`src/rtl/reg_dump_reader.sv`:
```
`default_nettype none
// ============================================================================
//  Module   : reg_dump_reader
//  Purpose  : Walks every architectural register through the register file's
//             combinational read port, snapshots each value and streams it
//             out MSB-first as bytes on a valid/ready interface, preceded by
//             a single SYNC_BYTE frame header.
//  Ports    : CLK       - system clock, rising edge
//             RST       - synchronous active-high reset
//             start     - single-cycle dump request (ignored while busy)
//             rd_addr   - register index to the register file read port
//             rd_val    - register file read data for rd_addr (same cycle)
//             out_data  - stream byte
//             out_valid - out_data holds a valid byte
//             out_ready - downstream accepts the byte
//             busy      - dump in progress (non-IDLE)
//             done      - one-cycle pulse after the final byte transfers
//  Revision : 1.0 - initial release
// ============================================================================
module reg_dump_reader #(
  parameter int         REG_WIDTH      = 16,
  parameter int         NUM_REGS       = 8,
  parameter int         NUM_REGS_WIDTH = 3,
  parameter logic [7:0] SYNC_BYTE      = 8'hA5
) (
  input  logic                      CLK,
  input  logic                      RST,
  input  logic                      start,
  output logic [NUM_REGS_WIDTH-1:0] rd_addr,
  input  logic [REG_WIDTH-1:0]      rd_val,
  output logic [7:0]                out_data,
  output logic                      out_valid,
  input  logic                      out_ready,
  output logic                      busy,
  output logic                      done
);

  localparam int BYTES  = REG_WIDTH / 8;
  localparam int BCNT_W = (BYTES > 1) ? $clog2(BYTES) : 1;

  localparam logic [BCNT_W-1:0]         C_LAST_BYTE = BCNT_W'(BYTES - 1);
  localparam logic [NUM_REGS_WIDTH-1:0] C_LAST_REG  = NUM_REGS_WIDTH'(NUM_REGS - 1);
  localparam logic [NUM_REGS_WIDTH-1:0] C_IDX_ONE   = NUM_REGS_WIDTH'(1);

  typedef enum logic [2:0] {
    S_IDLE  = 3'd0,
    S_SYNC  = 3'd1,
    S_FETCH = 3'd2,
    S_SEND  = 3'd3,
    S_DONE  = 3'd4
  } state_t;

  state_t                    state_q, state_d;
  logic [NUM_REGS_WIDTH-1:0] index_q, index_d;
  logic [BCNT_W-1:0]         bcnt_q,  bcnt_d;
  logic [REG_WIDTH-1:0]      snap_q,  snap_d;

  // The index register doubles as the read address: it only changes on the
  // transfer that leads into FETCH, so it naturally holds its last value
  // everywhere else and is 0 after reset.
  assign rd_addr = index_q;

  always_ff @(posedge CLK) begin
    if (RST) begin
      state_q <= S_IDLE;
      index_q <= '0;
      bcnt_q  <= '0;
      snap_q  <= '0;
    end else begin
      state_q <= state_d;
      index_q <= index_d;
      bcnt_q  <= bcnt_d;
      snap_q  <= snap_d;
    end
  end

  always_comb begin
    state_d   = state_q;
    index_d   = index_q;
    bcnt_d    = bcnt_q;
    snap_d    = snap_q;
    out_valid = 1'b0;
    out_data  = 8'h00;
    busy      = (state_q != S_IDLE);
    done      = 1'b0;

    case (state_q)
      S_IDLE: begin
        if (start) begin
          state_d = S_SYNC;
        end
      end

      S_SYNC: begin
        out_valid = 1'b1;
        out_data  = SYNC_BYTE;
        if (out_ready) begin
          index_d = '0;
          state_d = S_FETCH;
        end
      end

      S_FETCH: begin
        // Snapshot taken here; later writes to this register are not seen.
        snap_d  = rd_val;
        bcnt_d  = '0;
        state_d = S_SEND;
      end

      S_SEND: begin
        out_valid = 1'b1;
        out_data  = snap_q[REG_WIDTH-1 -: 8];
        if (out_ready) begin
          snap_d = snap_q << 8;
          bcnt_d = bcnt_q + BCNT_W'(1);
          if (bcnt_q == C_LAST_BYTE) begin
            if (index_q == C_LAST_REG) begin
              state_d = S_DONE;
            end else begin
              index_d = index_q + C_IDX_ONE;
              state_d = S_FETCH;
            end
          end
        end
      end

      S_DONE: begin
        // start is deliberately not looked at here.
        done    = 1'b1;
        state_d = S_IDLE;
      end

      default: begin
        state_d = S_IDLE;
      end
    endcase
  end

endmodule
`default_nettype wire

```
`config.mk`:
```
export PLATFORM = ihp-sg13g2
export DESIGN_NAME = reg_dump_reader
export DESIGN_NICKNAME = d
export VERILOG_FILES = /design/src/rtl/reg_dump_reader.sv
export SDC_FILE = /design/constraint.sdc
export NUM_CORES = 1
export LEC_CHECK = 0
export BUFFER_PORTS_ARGS = -buffer_cell sg13g2_buf_2
export CORE_MARGIN = 18
export CORE_UTILIZATION = 49
export CTS_CLUSTER_DIAMETER = 100
export DETAILED_ROUTE_END_ITERATION = 7
export PLACE_DENSITY = 0.76
export SETUP_SLACK_MARGIN = 0.05
export SYNTH_ARGS = -nofsm -noshare
export SYNTH_HDL_FRONTEND = slang
export SYNTH_SLANG_ARGS = --single-unit
```
`constraint.sdc`:
```
create_clock -name CLK -period 0.8 [get_ports CLK]
set_input_delay 0.12 -clock CLK [delete_from_list [all_inputs] [get_ports CLK]]
set_output_delay 0.12 -clock CLK [all_outputs]
set_load 0.05 [all_outputs]
```
`ihp-sg13g2_excerpts/config.mk`:
```
# From ihp-sg13g2/config.mk (excerpt)
# The design's config.mk overrides what is set with ?=.
export DONT_USE_CELLS += \
sg13g2_lgcp_1 \
sg13g2_sighold \
sg13g2_slgcp_1 \
sg13g2_dfrbp_2
export CORE_MARGIN ?= 17.5
export PLACE_DENSITY ?= 0.65
export MIN_ROUTING_LAYER    ?= Metal2
export MAX_ROUTING_LAYER    ?= Metal5
```
`ihp-sg13g2_excerpts/tech.lef`:
```
# From ihp-sg13g2/lef/sg13g2_tech.lef (excerpt)
LAYER Metal1
  TYPE ROUTING ;
  DIRECTION HORIZONTAL ;
  PITCH 0.42 ;
  WIDTH 0.16 ;
END Metal1
LAYER Metal2
  TYPE ROUTING ;
  DIRECTION VERTICAL ;
  PITCH 0.48 ;
  WIDTH 0.20 ;
END Metal2
LAYER Metal3
  TYPE ROUTING ;
  DIRECTION HORIZONTAL ;
  PITCH 0.42 ;
  WIDTH 0.20 ;
END Metal3
LAYER Metal4
  TYPE ROUTING ;
  DIRECTION VERTICAL ;
  PITCH 0.48 ;
  WIDTH 0.20 ;
END Metal4
LAYER Metal5
  TYPE ROUTING ;
  DIRECTION HORIZONTAL ;
  PITCH 0.42 ;
  WIDTH 0.20 ;
END Metal5
# From ihp-sg13g2/lef/sg13g2_stdcell.lef (excerpt)
SITE CoreSite
  CLASS CORE ;
  SIZE 0.48 BY 3.78 ;
END CoreSite
```
`ihp-sg13g2_excerpts/setRC.tcl`:
```
# From ihp-sg13g2/setRC.tcl (excerpt)
# Resistance in kohm and capacitance in pF, per um of wire. Final timing uses extracted values instead.
set_layer_rc -layer Metal2 -resistance 2.53519E-03 -capacitance 1.69121E-04
set_layer_rc -layer Metal3 -resistance 1.54329E-03 -capacitance 1.82832E-04
set_layer_rc -layer Metal4 -resistance 6.31424E-04 -capacitance 1.66454E-04
set_layer_rc -layer Metal5 -resistance 6.84051E-04 -capacitance 8.57431E-05
set_wire_rc -signal -resistance 2.07259E-03 -capacitance 1.73072E-04
set_wire_rc -clock -resistance 2.48603E-03 -capacitance 1.44812E-04
```
`ihp-sg13g2_excerpts/cells.lib`:
```
/* An excerpt, not the whole library; the values are those that the flow read. It holds, for a
   selection of cell families, the type with the most instances after synthesis of the first run. It
   also covers part of the worst setup path after layout of the first run. Some of that path's arcs
   have their delay table, with only the index points near the path's slews and loads. The other
   tables are samples, cut to their first index points. Everything else is left out. */
/* ihp-sg13g2/lib/sg13g2_stdcell_typ_1p20V_25C.lib */
library (sg13g2_stdcell_typ_1p20V_25C) {
  delay_model : table_lookup;
  capacitive_load_unit (1,pf);
  leakage_power_unit : "1pW";
  time_unit : "1ns";
  voltage_unit : "1V";
  nom_temperature : 25;
  nom_voltage : 1.2;
  operating_conditions (sg13g2_stdcell_typ_1p20V_25C) {
    process : 1;
    temperature : 25;
    voltage : 1.2;
  }
  power_lut_template (POWER_7x7ds1) {
    variable_1 : input_transition_time;
    variable_2 : total_output_net_capacitance;
  }
  lu_table_template (TIMING_DELAY_7x7ds1) {
    variable_1 : input_net_transition;
    variable_2 : total_output_net_capacitance;
  }
  power_lut_template (passive_POWER_7x1ds1) {
    variable_1 : input_transition_time;
  }
  cell (sg13g2_a221oi_1) {
    area : 14.5152;
    cell_leakage_power : 157.856;
    pin (Y) {
      direction : "output";
      function : "!((A1*A2)+(B1*B2)+C1)";
      max_capacitance : 0.3;
      internal_power () {
        related_pin : "C1";
        rise_power (POWER_7x7ds1) {
          index_1 ("0.0186, 0.0966, 0.174");
          index_2 ("0.001, 0.0234");
          values ( \
            "0.00379407, 0.00411218", \
            "0.0036482, 0.00386888", \
            "0.00378523, 0.00387392" \
          );
        }
      }
    }
    pin (A1) {
      direction : "input";
      capacitance : 0.00296655;
      rise_capacitance : 0.00294125;
      fall_capacitance : 0.00299185;
    }
    pin (A2) {
      direction : "input";
      capacitance : 0.00300247;
      rise_capacitance : 0.00305076;
      fall_capacitance : 0.00295419;
    }
    pin (B1) {
      direction : "input";
      capacitance : 0.00292453;
      rise_capacitance : 0.00291621;
      fall_capacitance : 0.00293285;
    }
    pin (B2) {
      direction : "input";
      capacitance : 0.00302059;
      rise_capacitance : 0.00308525;
      fall_capacitance : 0.00295594;
    }
    pin (C1) {
      direction : "input";
      capacitance : 0.0028559;
      rise_capacitance : 0.00293337;
      fall_capacitance : 0.00277843;
    }
  }
  cell (sg13g2_buf_8) {
    area : 23.5872;
    pin (X) {
      direction : "output";
      function : "A";
      max_capacitance : 2.4;
      timing () {
        related_pin : "A";
        timing_sense : positive_unate;
        timing_type : combinational;
        cell_rise (TIMING_DELAY_7x7ds1) {
          index_1 ("0.0186, 0.0966, 0.174");
          index_2 ("0.001, 0.1872");
          values ( \
            "0.0558704, 0.128711", \
            "0.0936785, 0.167695", \
            "0.118276, 0.194256" \
          );
        }
      }
    }
    pin (A) {
      direction : "input";
      capacitance : 0.00856578;
      rise_capacitance : 0.00870885;
      fall_capacitance : 0.00842272;
    }
  }
  cell (sg13g2_dfrbpq_1) {
    area : 48.9888;
    cell_leakage_power : 510.516;
    pin (Q) {
      direction : "output";
      function : "IQ";
      max_capacitance : 0.3;
    }
    pin (CLK) {
      direction : "input";
      capacitance : 0.00276968;
      rise_capacitance : 0.00296935;
      fall_capacitance : 0.00253673;
      internal_power () {
        rise_power (passive_POWER_7x1ds1) {
          index_1 ("0.0186, 0.0966, 0.174");
          values ( \
            "0.0110468, 0.0106605, 0.0106869" \
          );
        }
      }
    }
    pin (D) {
      direction : "input";
      capacitance : 0.00141962;
      rise_capacitance : 0.00140953;
      fall_capacitance : 0.00142972;
    }
    pin (RESET_B) {
      direction : "input";
      capacitance : 0.00508666;
      rise_capacitance : 0.00509659;
      fall_capacitance : 0.00507838;
    }
    ff (IQ,IQN) {
      clear : "RESET_B'";
      clocked_on : "CLK";
      next_state : "D";
    }
  }
  cell (sg13g2_dfrbpq_2) {
    area : 50.8032;
    pin (Q) {
      direction : "output";
      function : "IQ";
      max_capacitance : 0.6;
      timing () {
        related_pin : "CLK";
        timing_sense : non_unate;
        timing_type : rising_edge;
        cell_fall (TIMING_DELAY_7x7ds1) {
          index_1 ("0.0186, 0.0966");
          index_2 ("0.001, 0.0468");
          values ( \
            "0.166796, 0.229169", \
            "0.204373, 0.266674" \
          );
        }
      }
    }
    pin (CLK) {
      direction : "input";
      capacitance : 0.00277906;
      rise_capacitance : 0.00297907;
      fall_capacitance : 0.00254571;
    }
    pin (D) {
      direction : "input";
      capacitance : 0.00142328;
      rise_capacitance : 0.00141333;
      fall_capacitance : 0.00143324;
    }
    pin (RESET_B) {
      direction : "input";
      capacitance : 0.00513072;
      rise_capacitance : 0.00514108;
      fall_capacitance : 0.00512209;
    }
    ff (IQ,IQN) {
      clear : "RESET_B'";
      clocked_on : "CLK";
      next_state : "D";
    }
  }
  cell (sg13g2_inv_1) {
    area : 5.4432;
    cell_leakage_power : 63.0032;
    pin (Y) {
      direction : "output";
      function : "!(A)";
      max_capacitance : 0.3;
    }
    pin (A) {
      direction : "input";
      capacitance : 0.00286745;
      rise_capacitance : 0.0029192;
      fall_capacitance : 0.00281571;
    }
  }
  cell (sg13g2_nand3b_1) {
    area : 12.7008;
    pin (Y) {
      direction : "output";
      function : "!(!A_N*B*C)";
      max_capacitance : 0.3;
      timing () {
        related_pin : "A_N";
        timing_sense : positive_unate;
        timing_type : combinational;
        cell_fall (TIMING_DELAY_7x7ds1) {
          index_1 ("0.0186, 0.0966");
          index_2 ("0.001, 0.0234");
          values ( \
            "0.0761481, 0.214057", \
            "0.107709, 0.245637" \
          );
        }
      }
    }
    pin (A_N) {
      direction : "input";
      capacitance : 0.00222256;
      rise_capacitance : 0.00225252;
      fall_capacitance : 0.00219259;
    }
    pin (B) {
      direction : "input";
      capacitance : 0.00297309;
      rise_capacitance : 0.00307879;
      fall_capacitance : 0.00286738;
    }
    pin (C) {
      direction : "input";
      capacitance : 0.00298984;
      rise_capacitance : 0.00311115;
      fall_capacitance : 0.00286853;
    }
  }
  cell (sg13g2_nor2_2) {
    area : 10.8864;
    pin (Y) {
      direction : "output";
      function : "!(A+B)";
      max_capacitance : 0.3;
      timing () {
        related_pin : "B";
        timing_sense : negative_unate;
        timing_type : combinational;
        cell_rise (TIMING_DELAY_7x7ds1) {
          index_1 ("0.0186, 0.0966");
          index_2 ("0.001, 0.0234");
          values ( \
            "0.0310609, 0.0993172", \
            "0.0515849, 0.133242" \
          );
        }
      }
    }
    pin (A) {
      direction : "input";
      capacitance : 0.00580332;
      rise_capacitance : 0.0057576;
      fall_capacitance : 0.00584904;
    }
    pin (B) {
      direction : "input";
      capacitance : 0.00560432;
      rise_capacitance : 0.00575112;
      fall_capacitance : 0.00545751;
    }
  }
  cell (sg13g2_o21ai_1) {
    area : 9.072;
    cell_leakage_power : 126.64;
    pin (Y) {
      direction : "output";
      function : "!((A1+A2)*B1)";
      max_capacitance : 0.3;
    }
    pin (A1) {
      direction : "input";
      capacitance : 0.00337155;
      rise_capacitance : 0.00346418;
      fall_capacitance : 0.00327892;
    }
    pin (A2) {
      direction : "input";
      capacitance : 0.0033406;
      rise_capacitance : 0.00352754;
      fall_capacitance : 0.00315366;
    }
    pin (B1) {
      direction : "input";
      capacitance : 0.00320963;
      rise_capacitance : 0.00329962;
      fall_capacitance : 0.00311964;
    }
  }
}
```
# ---- Cells and area after synthesis of the first run, for the excerpt's cell types
# lib_cell n total_area_um2
set synth_cell_usage {}
lappend synth_cell_usage {dfrbpq_1 23 1126.7}
lappend synth_cell_usage {a221oi_1 19 275.8}
lappend synth_cell_usage {inv_1 14 76.2}
lappend synth_cell_usage {o21ai_1 11 99.8}
lappend synth_cell_usage {nand3b_1 9 114.3}
lappend synth_cell_usage {buf_8 2 47.2}
lappend synth_cell_usage {{other types (18)} 71 638.7}
lappend synth_cell_usage {total 149 2378.7}

# ---- Slew, load and delay along the final worst setup path of the first run
# Loads are pin plus wire capacitance. Wire resistance can move a delay away from a plain table lookup.
dict set report layout_launch {
  path_type {reg-to-output}
  launch_clk_at_ns 0.2076
}
# lib_cell pins edges input_wire_delay_ns in_slew_ns fanout load_pF arc_delay_ns
set layout_path_arcs {}
lappend layout_path_arcs {dfrbpq_2 {CLK to Q} {rise to fall} 0.0000 0.0706 4 0.0161 0.2122}
lappend layout_path_arcs {nand3b_1 {A_N to Y} {fall to fall} 0.0002 0.0375 2 0.0129 0.1572}
lappend layout_path_arcs {buf_8 {A to X} {fall to fall} 0.0002 0.1302 7 0.0398 0.1248}
lappend layout_path_arcs {nor2_2 {B to Y} {fall to rise} 0.0006 0.0333 1 0.0138 0.0751}
lappend layout_path_arcs {buf_8 {A to X} {rise to rise} 0.0002 0.0737 1 0.0543 0.1031}
dict set report layout_capture {
  t_arrival_ns 0.8825
  required_time_ns 0.6800
  setup_slack_ns -0.2025
}

==> summary.md, run 1 <==
| Metric | Value |
|---|---|
| Io pins | 34 |
| Share of layout cells above drive strength 1 | 0.364 |
| Nets | roughly 260 |
| Post-Syn Area | 0.00238 mm^2 |
| Initial antenna violation count | 0 |
| Crit. End Element | primary output |
| DRT Pass-1 Iters | 4 |
| Clock network power share | 0.151 |
| Most common cell in the synthesized netlist | dfrbpq_1 |
| CTS Hold Bufs | 0 |
| Max-fanout violation count | 0 |
| Top Family by Delay on Critical Path | simple AND/OR/NAND/NOR gates |
| Die Ht | approximately 110 um |
| Finished Cell Area | between 0.003 and 0.004 mm^2 |
| Area grow syn2layout | 55.0% |
| Tightest Hold Check Type | in2reg |
| Routed wire length | about 5700 um |
| Placed Area | approximately 0.003 mm^2 |
| DP HPWL | 3610 um |
| WP data arrival | approximately 880 ps |
| DIE WIDTH | 106 um |
| Rel. slew slack | 0.929 |
| Clk Latency, worst-skew pair | 210 ps |
| Leakage Power | between 100 and 150 nW |
| Least-Margin Pin Slew | about 180 ps |
| Reg-to-reg critical path startpoint | state_q[2] |
| Routed vias | between 1000 and 1500 |
| Cell count after synthesis | 149 |
| Type of the worst setup path | reg2out |
| Gr ovfl total | 0 |
| Synthesized area per cell | between 15 and 20 um^2 |
| Tap Count | 0 |
| Synth top area cells | dfrbpq_1 47%, a221oi_1 12%, a21oi_1 5.3%, nand3b_1 4.8%, o21ai_1 4.2% |
| Initial Util | 0.506 |
| Post-DR vias/cell | 5.94 |
| Global placer's final weighted congestion | roughly 0.47 |
| Antenna diode count | 0 |
| CTS tree | built |
| Fin crit period | about 1000 ps |
| Commonest cells post-synth | 23 x dfrbpq_1, 19 x a221oi_1, 14 x a21oi_1, 14 x inv_1, 11 x o21ai_1 |
| Max rail drop VDD | a little over 7000 uV |
| Comb power frac | 0.224 |
| Largest net degree at the start of global routing | 9 |
| H-tree levels | 2 |
| Total GRT Usage | 0.0668 |
| Maximum clock rate | roughly 1000 MHz |
| CP bufs+invs | 2 |
| Routed len/inst | roughly 24 um |
| Psw | between 500 and 600 uW |
| Routed wl Metal4 | around 330 um |
| Seq pwr share | 0.624 |
| Core Util, Final | 0.784 |
| Layout Skew | a little over 6 ps |
| Crit path from | state_q[2] |
| Clock Sinks | 23 |
| DRC viols | 0 |
| Crit start category | register |
| Sw Share | 0.209 |
| RSZ-0062 raised after global routing | yes |
| Vias in the first global route | 1331 |
| Post-DRT Antenna Nets | 0 |
| CTS Buffer Depth | 2 |
| First-pass GRT wire length | between 8000 and 9000 um |
| Status | finished, violations left |
| Core Area | approximately 0.0047 mm^2 |
| Final setup viols | 32 |
| Peak fanout along the critical path | 7 |
| CTS Buf Count | 5 |
| Worst path slowest cell | dfrbpq_2 |
| P_int | roughly 2.1 mW |
| Synth Flop Type | dfrbpq_1 |
| DIE AREA | about 0.011 mm^2 |
| Yosys top cell area share | 0.474 |
| CTS root buf | buf_2 |
| Fin crit share | 1.25 |
| Synth cell types | 24 |
| Max_cap viols | 0 |
| Initial DRC Count | 147 |
| Port Buffers | 33 |
| Row cnt | 18 |
| Metal3 wire length | about 2200 um |
| Crit-path cells | nand3b_1 -> buf_8 -> nor2_2 -> buf_8 |
| Most frequent CP cell | buf_8 |
| Area leader, netlist | dfrbpq_1 |
| Final Hold Viols | 0 |
| Worst Path Required | slightly below 700 ps |
| Post-route setup slack | -202 ps |
| WL Metal2 | 3150 um |
| Synthesized flop and latch total | 23 |
| Worst-path clk slew | 70 ps |
| Startpoint of the worst hold path | rd_val[5] |
| Failing checks | negative setup slack |
| Slew Limit Fails | 0 |
| Ys Warns | 1 |
| Max incr delay on CP | 210 ps |
| WHS | ~86 ps |
| Pwr/cell area | between 700 and 800 mW/mm^2 |
| Sequential fraction of the synthesis area | 0.474 |
tightest hold or removal path: cells and delay by family:
| kind | cells | cell delay [ps] |
|---|---|---|
| simple gates | 1 | 40 |
| compound gates | 1 | 50 |
| buf+inv | 1 | 60 |
cells by family (layout without fill, tap and decap cells):
group	count (synthesis)	count (layout)	synth area share
buffers and inverters	29	97	0.103
AO/OA/AOI/OAI	44	44	0.211
flip-flops	23	23	0.474
AND/OR/NAND/NOR	52	52	0.209
other	1	23	0.00305
layer usage:
metal	global-route usage	vias up	part of all wire
Metal5	0	-	0
Metal4	0.00133	0	0.058
Metal3	0.0964	79	0.39
Metal2	0.181	632	0.56
Metal1	-	709	-
power groups by stage:
stage | clock network, mW | logic (mW) | registers [mW]
after CTS | 0.396 | 0.467 | 1.63
after global routing | 0.444 | 0.619 | 1.63
final | 0.394 | 0.585 | 1.63
after floorplan | 0 | 0.264 | 1.65
after global placement | 0 | 0.353 | 1.66
after detailed placement | 0 | 0.362 | 1.66
repair_timing:
item,in CTS,in global routing
resized for setup,39,29
endpoints found under the setup margin,34,35
gates cloned,0,0
endpoints found under the hold margin,0,0
setup buffers,10,6
pin swaps,12,25
area by class of cell:
class,instances,area [um^2]
clock buffers,6,52.6
clock inverters,1,5.44
fillers,180,1020
inverters,15,96.2
multi-input cells,96,1080
flip-flops and latches,23,1140
tie cells,23,167
repair buffers,75,1150
worst paths after layout:
check | slack (ps) | depth (start not counted) | end
setup / recovery | -200 | 4 | out_data[6]
hold / removal | 90 | 3 | snap_q[5]
hold reg to reg | 320 | 2 | snap_q[2]
setup reg to reg | -180 | 7 | snap_q[3]
registers in the layout, summed over array words and instances (netlist names):
register / count
bcnt_q: 1
snap_q: 16
state_q: 3
rd_addr: 3
per-stage QoR:
step / TNS (ps) / setup slack (ps) / power (mW) / std cells
CTS: -4550 / -196 / 2.49 / 235
finish: -4600 / -202 / 2.61 / 239
global placement: -526 / -47.8 / 2.01 / 218
global route: -6680 / -274 / 2.69 / 239
floorplan: -600 / -47.5 / 1.92 / 171
detailed placement: -1070 / -100 / 2.02 / 218
cell usage in the layout, fill, tap and decap left out, types with 4 or more instances in the layout:
master    instances
inv_1            14
a21oi_2           4
buf_16            4
a221oi_1         19
buf_2            29
nand3b_1          9
nand2_1           9
and2_1            9
buf_4             7
buf_1            19
tiehi            23
nor2_2            6
buf_8            22
dfrbpq_1         17
a21oi_1          10
dfrbpq_2          6
o21ai_1          11
(Power assumes the default switching activity.)
==> run 2: changes to the inputs <==
--- a/config.mk
+++ b/config.mk
@@ -7,10 +7,10 @@
 export LEC_CHECK = 0
 export BUFFER_PORTS_ARGS = -buffer_cell sg13g2_buf_2
 export CORE_MARGIN = 18
-export CORE_UTILIZATION = 49
+export CORE_UTILIZATION = 54
 export CTS_CLUSTER_DIAMETER = 100
 export DETAILED_ROUTE_END_ITERATION = 7
-export PLACE_DENSITY = 0.76
+export PLACE_DENSITY = 0.8
 export SETUP_SLACK_MARGIN = 0.05
 export SYNTH_ARGS = -nofsm -noshare
 export SYNTH_HDL_FRONTEND = slang
==> constraint.sdc (replaced) <==
create_clock -name CLK -period 1 [get_ports CLK]
set_input_delay 0.15 -clock CLK [delete_from_list [all_inputs] [get_ports CLK]]
set_output_delay 0.15 -clock CLK [all_outputs]
set_load 0.05 [all_outputs]
==> summary.md, run 2 (synthesis gave the netlist of run 1 again) <==
| Metric | Value |
|---|---|
| Status | finished, violations left |
| Failing checks | negative setup slack |
| Type of the worst setup path | reg2reg |
| DP HPWL | about 3800 um |
| Rel. slew slack | 0.902 |
| DRC viols | 0 |
| H-tree levels | 2 |
| CTS Buffer Depth | 2 |
| Port Buffers | 33 |
| Crit-path cells | nand3b_1 -> buf_4 -> buf_1 -> buf_8 -> buf_1 -> nand2_1 -> a221oi_1 |
| Die Ht | a little over 100 um |
| Worst path slowest cell | dfrbpq_2 |
| Nets | 252 |
| Placed Area | 0.00284 mm^2 |
| Crit. End Element | register |
| Gr ovfl total | 0 |
| Finished Cell Area | roughly 0.0033 mm^2 |
| WP data arrival | between 1000 and 1500 ps |
| Startpoint of the worst hold path | rd_val[11] |
| Post-DRT Antenna Nets | 0 |
| Antenna diode count | 0 |
| Routed wl Metal4 | 463 um |
| Non-Filler Instances | 231 |
| DIE AREA | 0.0105 mm^2 |
| Largest reg by FF count | snap_q |
| DIE WIDTH | about 100 um |
| DRT Pass-1 Iters | 4 |
| Clk Latency, worst-skew pair | 200 ps |
| Share of layout cells above drive strength 1 | 0.303 |
| CTS tree | built |
| WHS | roughly 120 ps |
| Row cnt | 17 |
| Initial antenna violation count | 0 |
| Routed wire length | around 5400 um |
| CTS Buf Count | 5 |
| Global placer's final weighted congestion | between 0.4 and 0.5 |
| Initial DRC Count | between 100 and 150 |
| Worst-path clk slew | roughly 70 ps |
| Max reg flops | 16 |
| Fin crit period | 1010 ps |
| Post-route setup slack | -5.22 ps |
| Least-Margin Pin Slew | ~250 ps |
| Worst Path Required | around 1100 ps |
| Crit start category | register |
| Peak fanout along the critical path | 7 |
| Most frequent CP cell | buf_1 |
| Area grow syn2layout | 39.0% |
| Io pins | 34 |
| Fin crit share | 1.01 |
| Core Area | roughly 0.0042 mm^2 |
| RSZ-0062 raised after global routing | yes |
| Max_cap viols | 0 |
| Pwr/cell area | a little under 600 mW/mm^2 |
| Crit path from | state_q[2] |
| Max rail drop VDD | between 3000 and 4000 uV |
| Clock Sinks | 23 |
| Final Hold Viols | 0 |
| Max incr delay on CP | around 210 ps |
| Cell count after placement | about 210 |
| Commonest non-fill, non-tap cell in the layout | buf_2 |
| CTS Hold Bufs | 0 |
| Largest net degree at the start of global routing | 9 |
| Initial Util | 0.563 |
| WL Metal2 | 2890 um |
| Final setup viols | 1 |
| Tightest Hold Check Type | in2reg |
| Pwr Total | between 1.5 and 2 mW |
| Metal3 wire length | about 2100 um |
| Routed len/inst | about 24 um |
| CTS root buf | buf_2 |
| Post-DR vias/cell | between 6 and 7 |
| First-pass GRT wire length | 8130 um |
| Core Util, Final | 0.782 |
| Slew Limit Fails | 0 |
| Leakage Power | between 80 and 90 nW |
| Maximum clock rate | between 900 and 1000 MHz |
| Max-fanout violation count | 0 |
| Tap Count | 0 |
| Layout Skew | between 7 and 8 ps |
| Routed vias | 1400 |
| Reg-to-reg critical path startpoint | state_q[2] |
| Vias in the first global route | 1317 |
| Filler cell count | ~180 |
| Commonest non-fill, non-tap cells in the layout | 32 x buf_2, 23 x tiehi, 20 x dfrbpq_1, 20 x buf_1, 19 x a221oi_1 |
| Total GRT Usage | 0.0703 |
run 2: report_power, final:
part | internal, mW | switching, mW
Sequential | 1.29 | 0.0125
Clock | 0.103 | 0.186
Combinational | 0.157 | 0.202
run 2: worst max-delay path, delay by kind of cell (launching register included):
family                 cells  cell delay [ps]
flip-flops                 1              210
AND/OR/NAND/NOR            2              150
buffers and inverters      4              370
AO/OA/AOI/OAI              1              140
run 2: worst paths after layout:
kind	end	slack (ps)	cells after the start
worst max register to register	snap_q[10]	-5	7
worst min register to register	snap_q[3]	310	2
worst max-delay path	snap_q[10]	-5	7
worst min-delay path	snap_q[11]	120	3
run 2: cell type report:
class                   instances  area, um^2  share of cell area
clock inverters                 1        5.44             0.00165
multi-input cells              96        1060               0.319
repair buffers                 68         813               0.246
clock buffers                   5        45.4              0.0137
inverters                      15        87.1              0.0263
tie cells                      23         167              0.0505
flip-flops and latches         23        1130               0.342
run 2: routing by layer:
| layer | share of wire | GRT usage |
|---|---|---|
| Metal5 | 0.00018 | 0 |
| Metal4 | 0.085 | 0.00603 |
| Metal3 | 0.38 | 0.0925 |
| Metal2 | 0.53 | 0.198 |
run 2: repair_timing:
action | in CTS | in global routing
gates resized for setup | 29 | 27
pin swaps | 2 | 16
setup endpoints to repair | 17 | 31
setup buffers | 10 | 4
run 2: through the flow:
step | TNS, ps | setup slack (ps)
floorplan | -109 | -27.2
global placement | 0 | 73.2
detailed placement | 0 | 4.39
CTS | 0 | 20.3
global route | -696 | -69.8
finish | -5.22 | -5.22
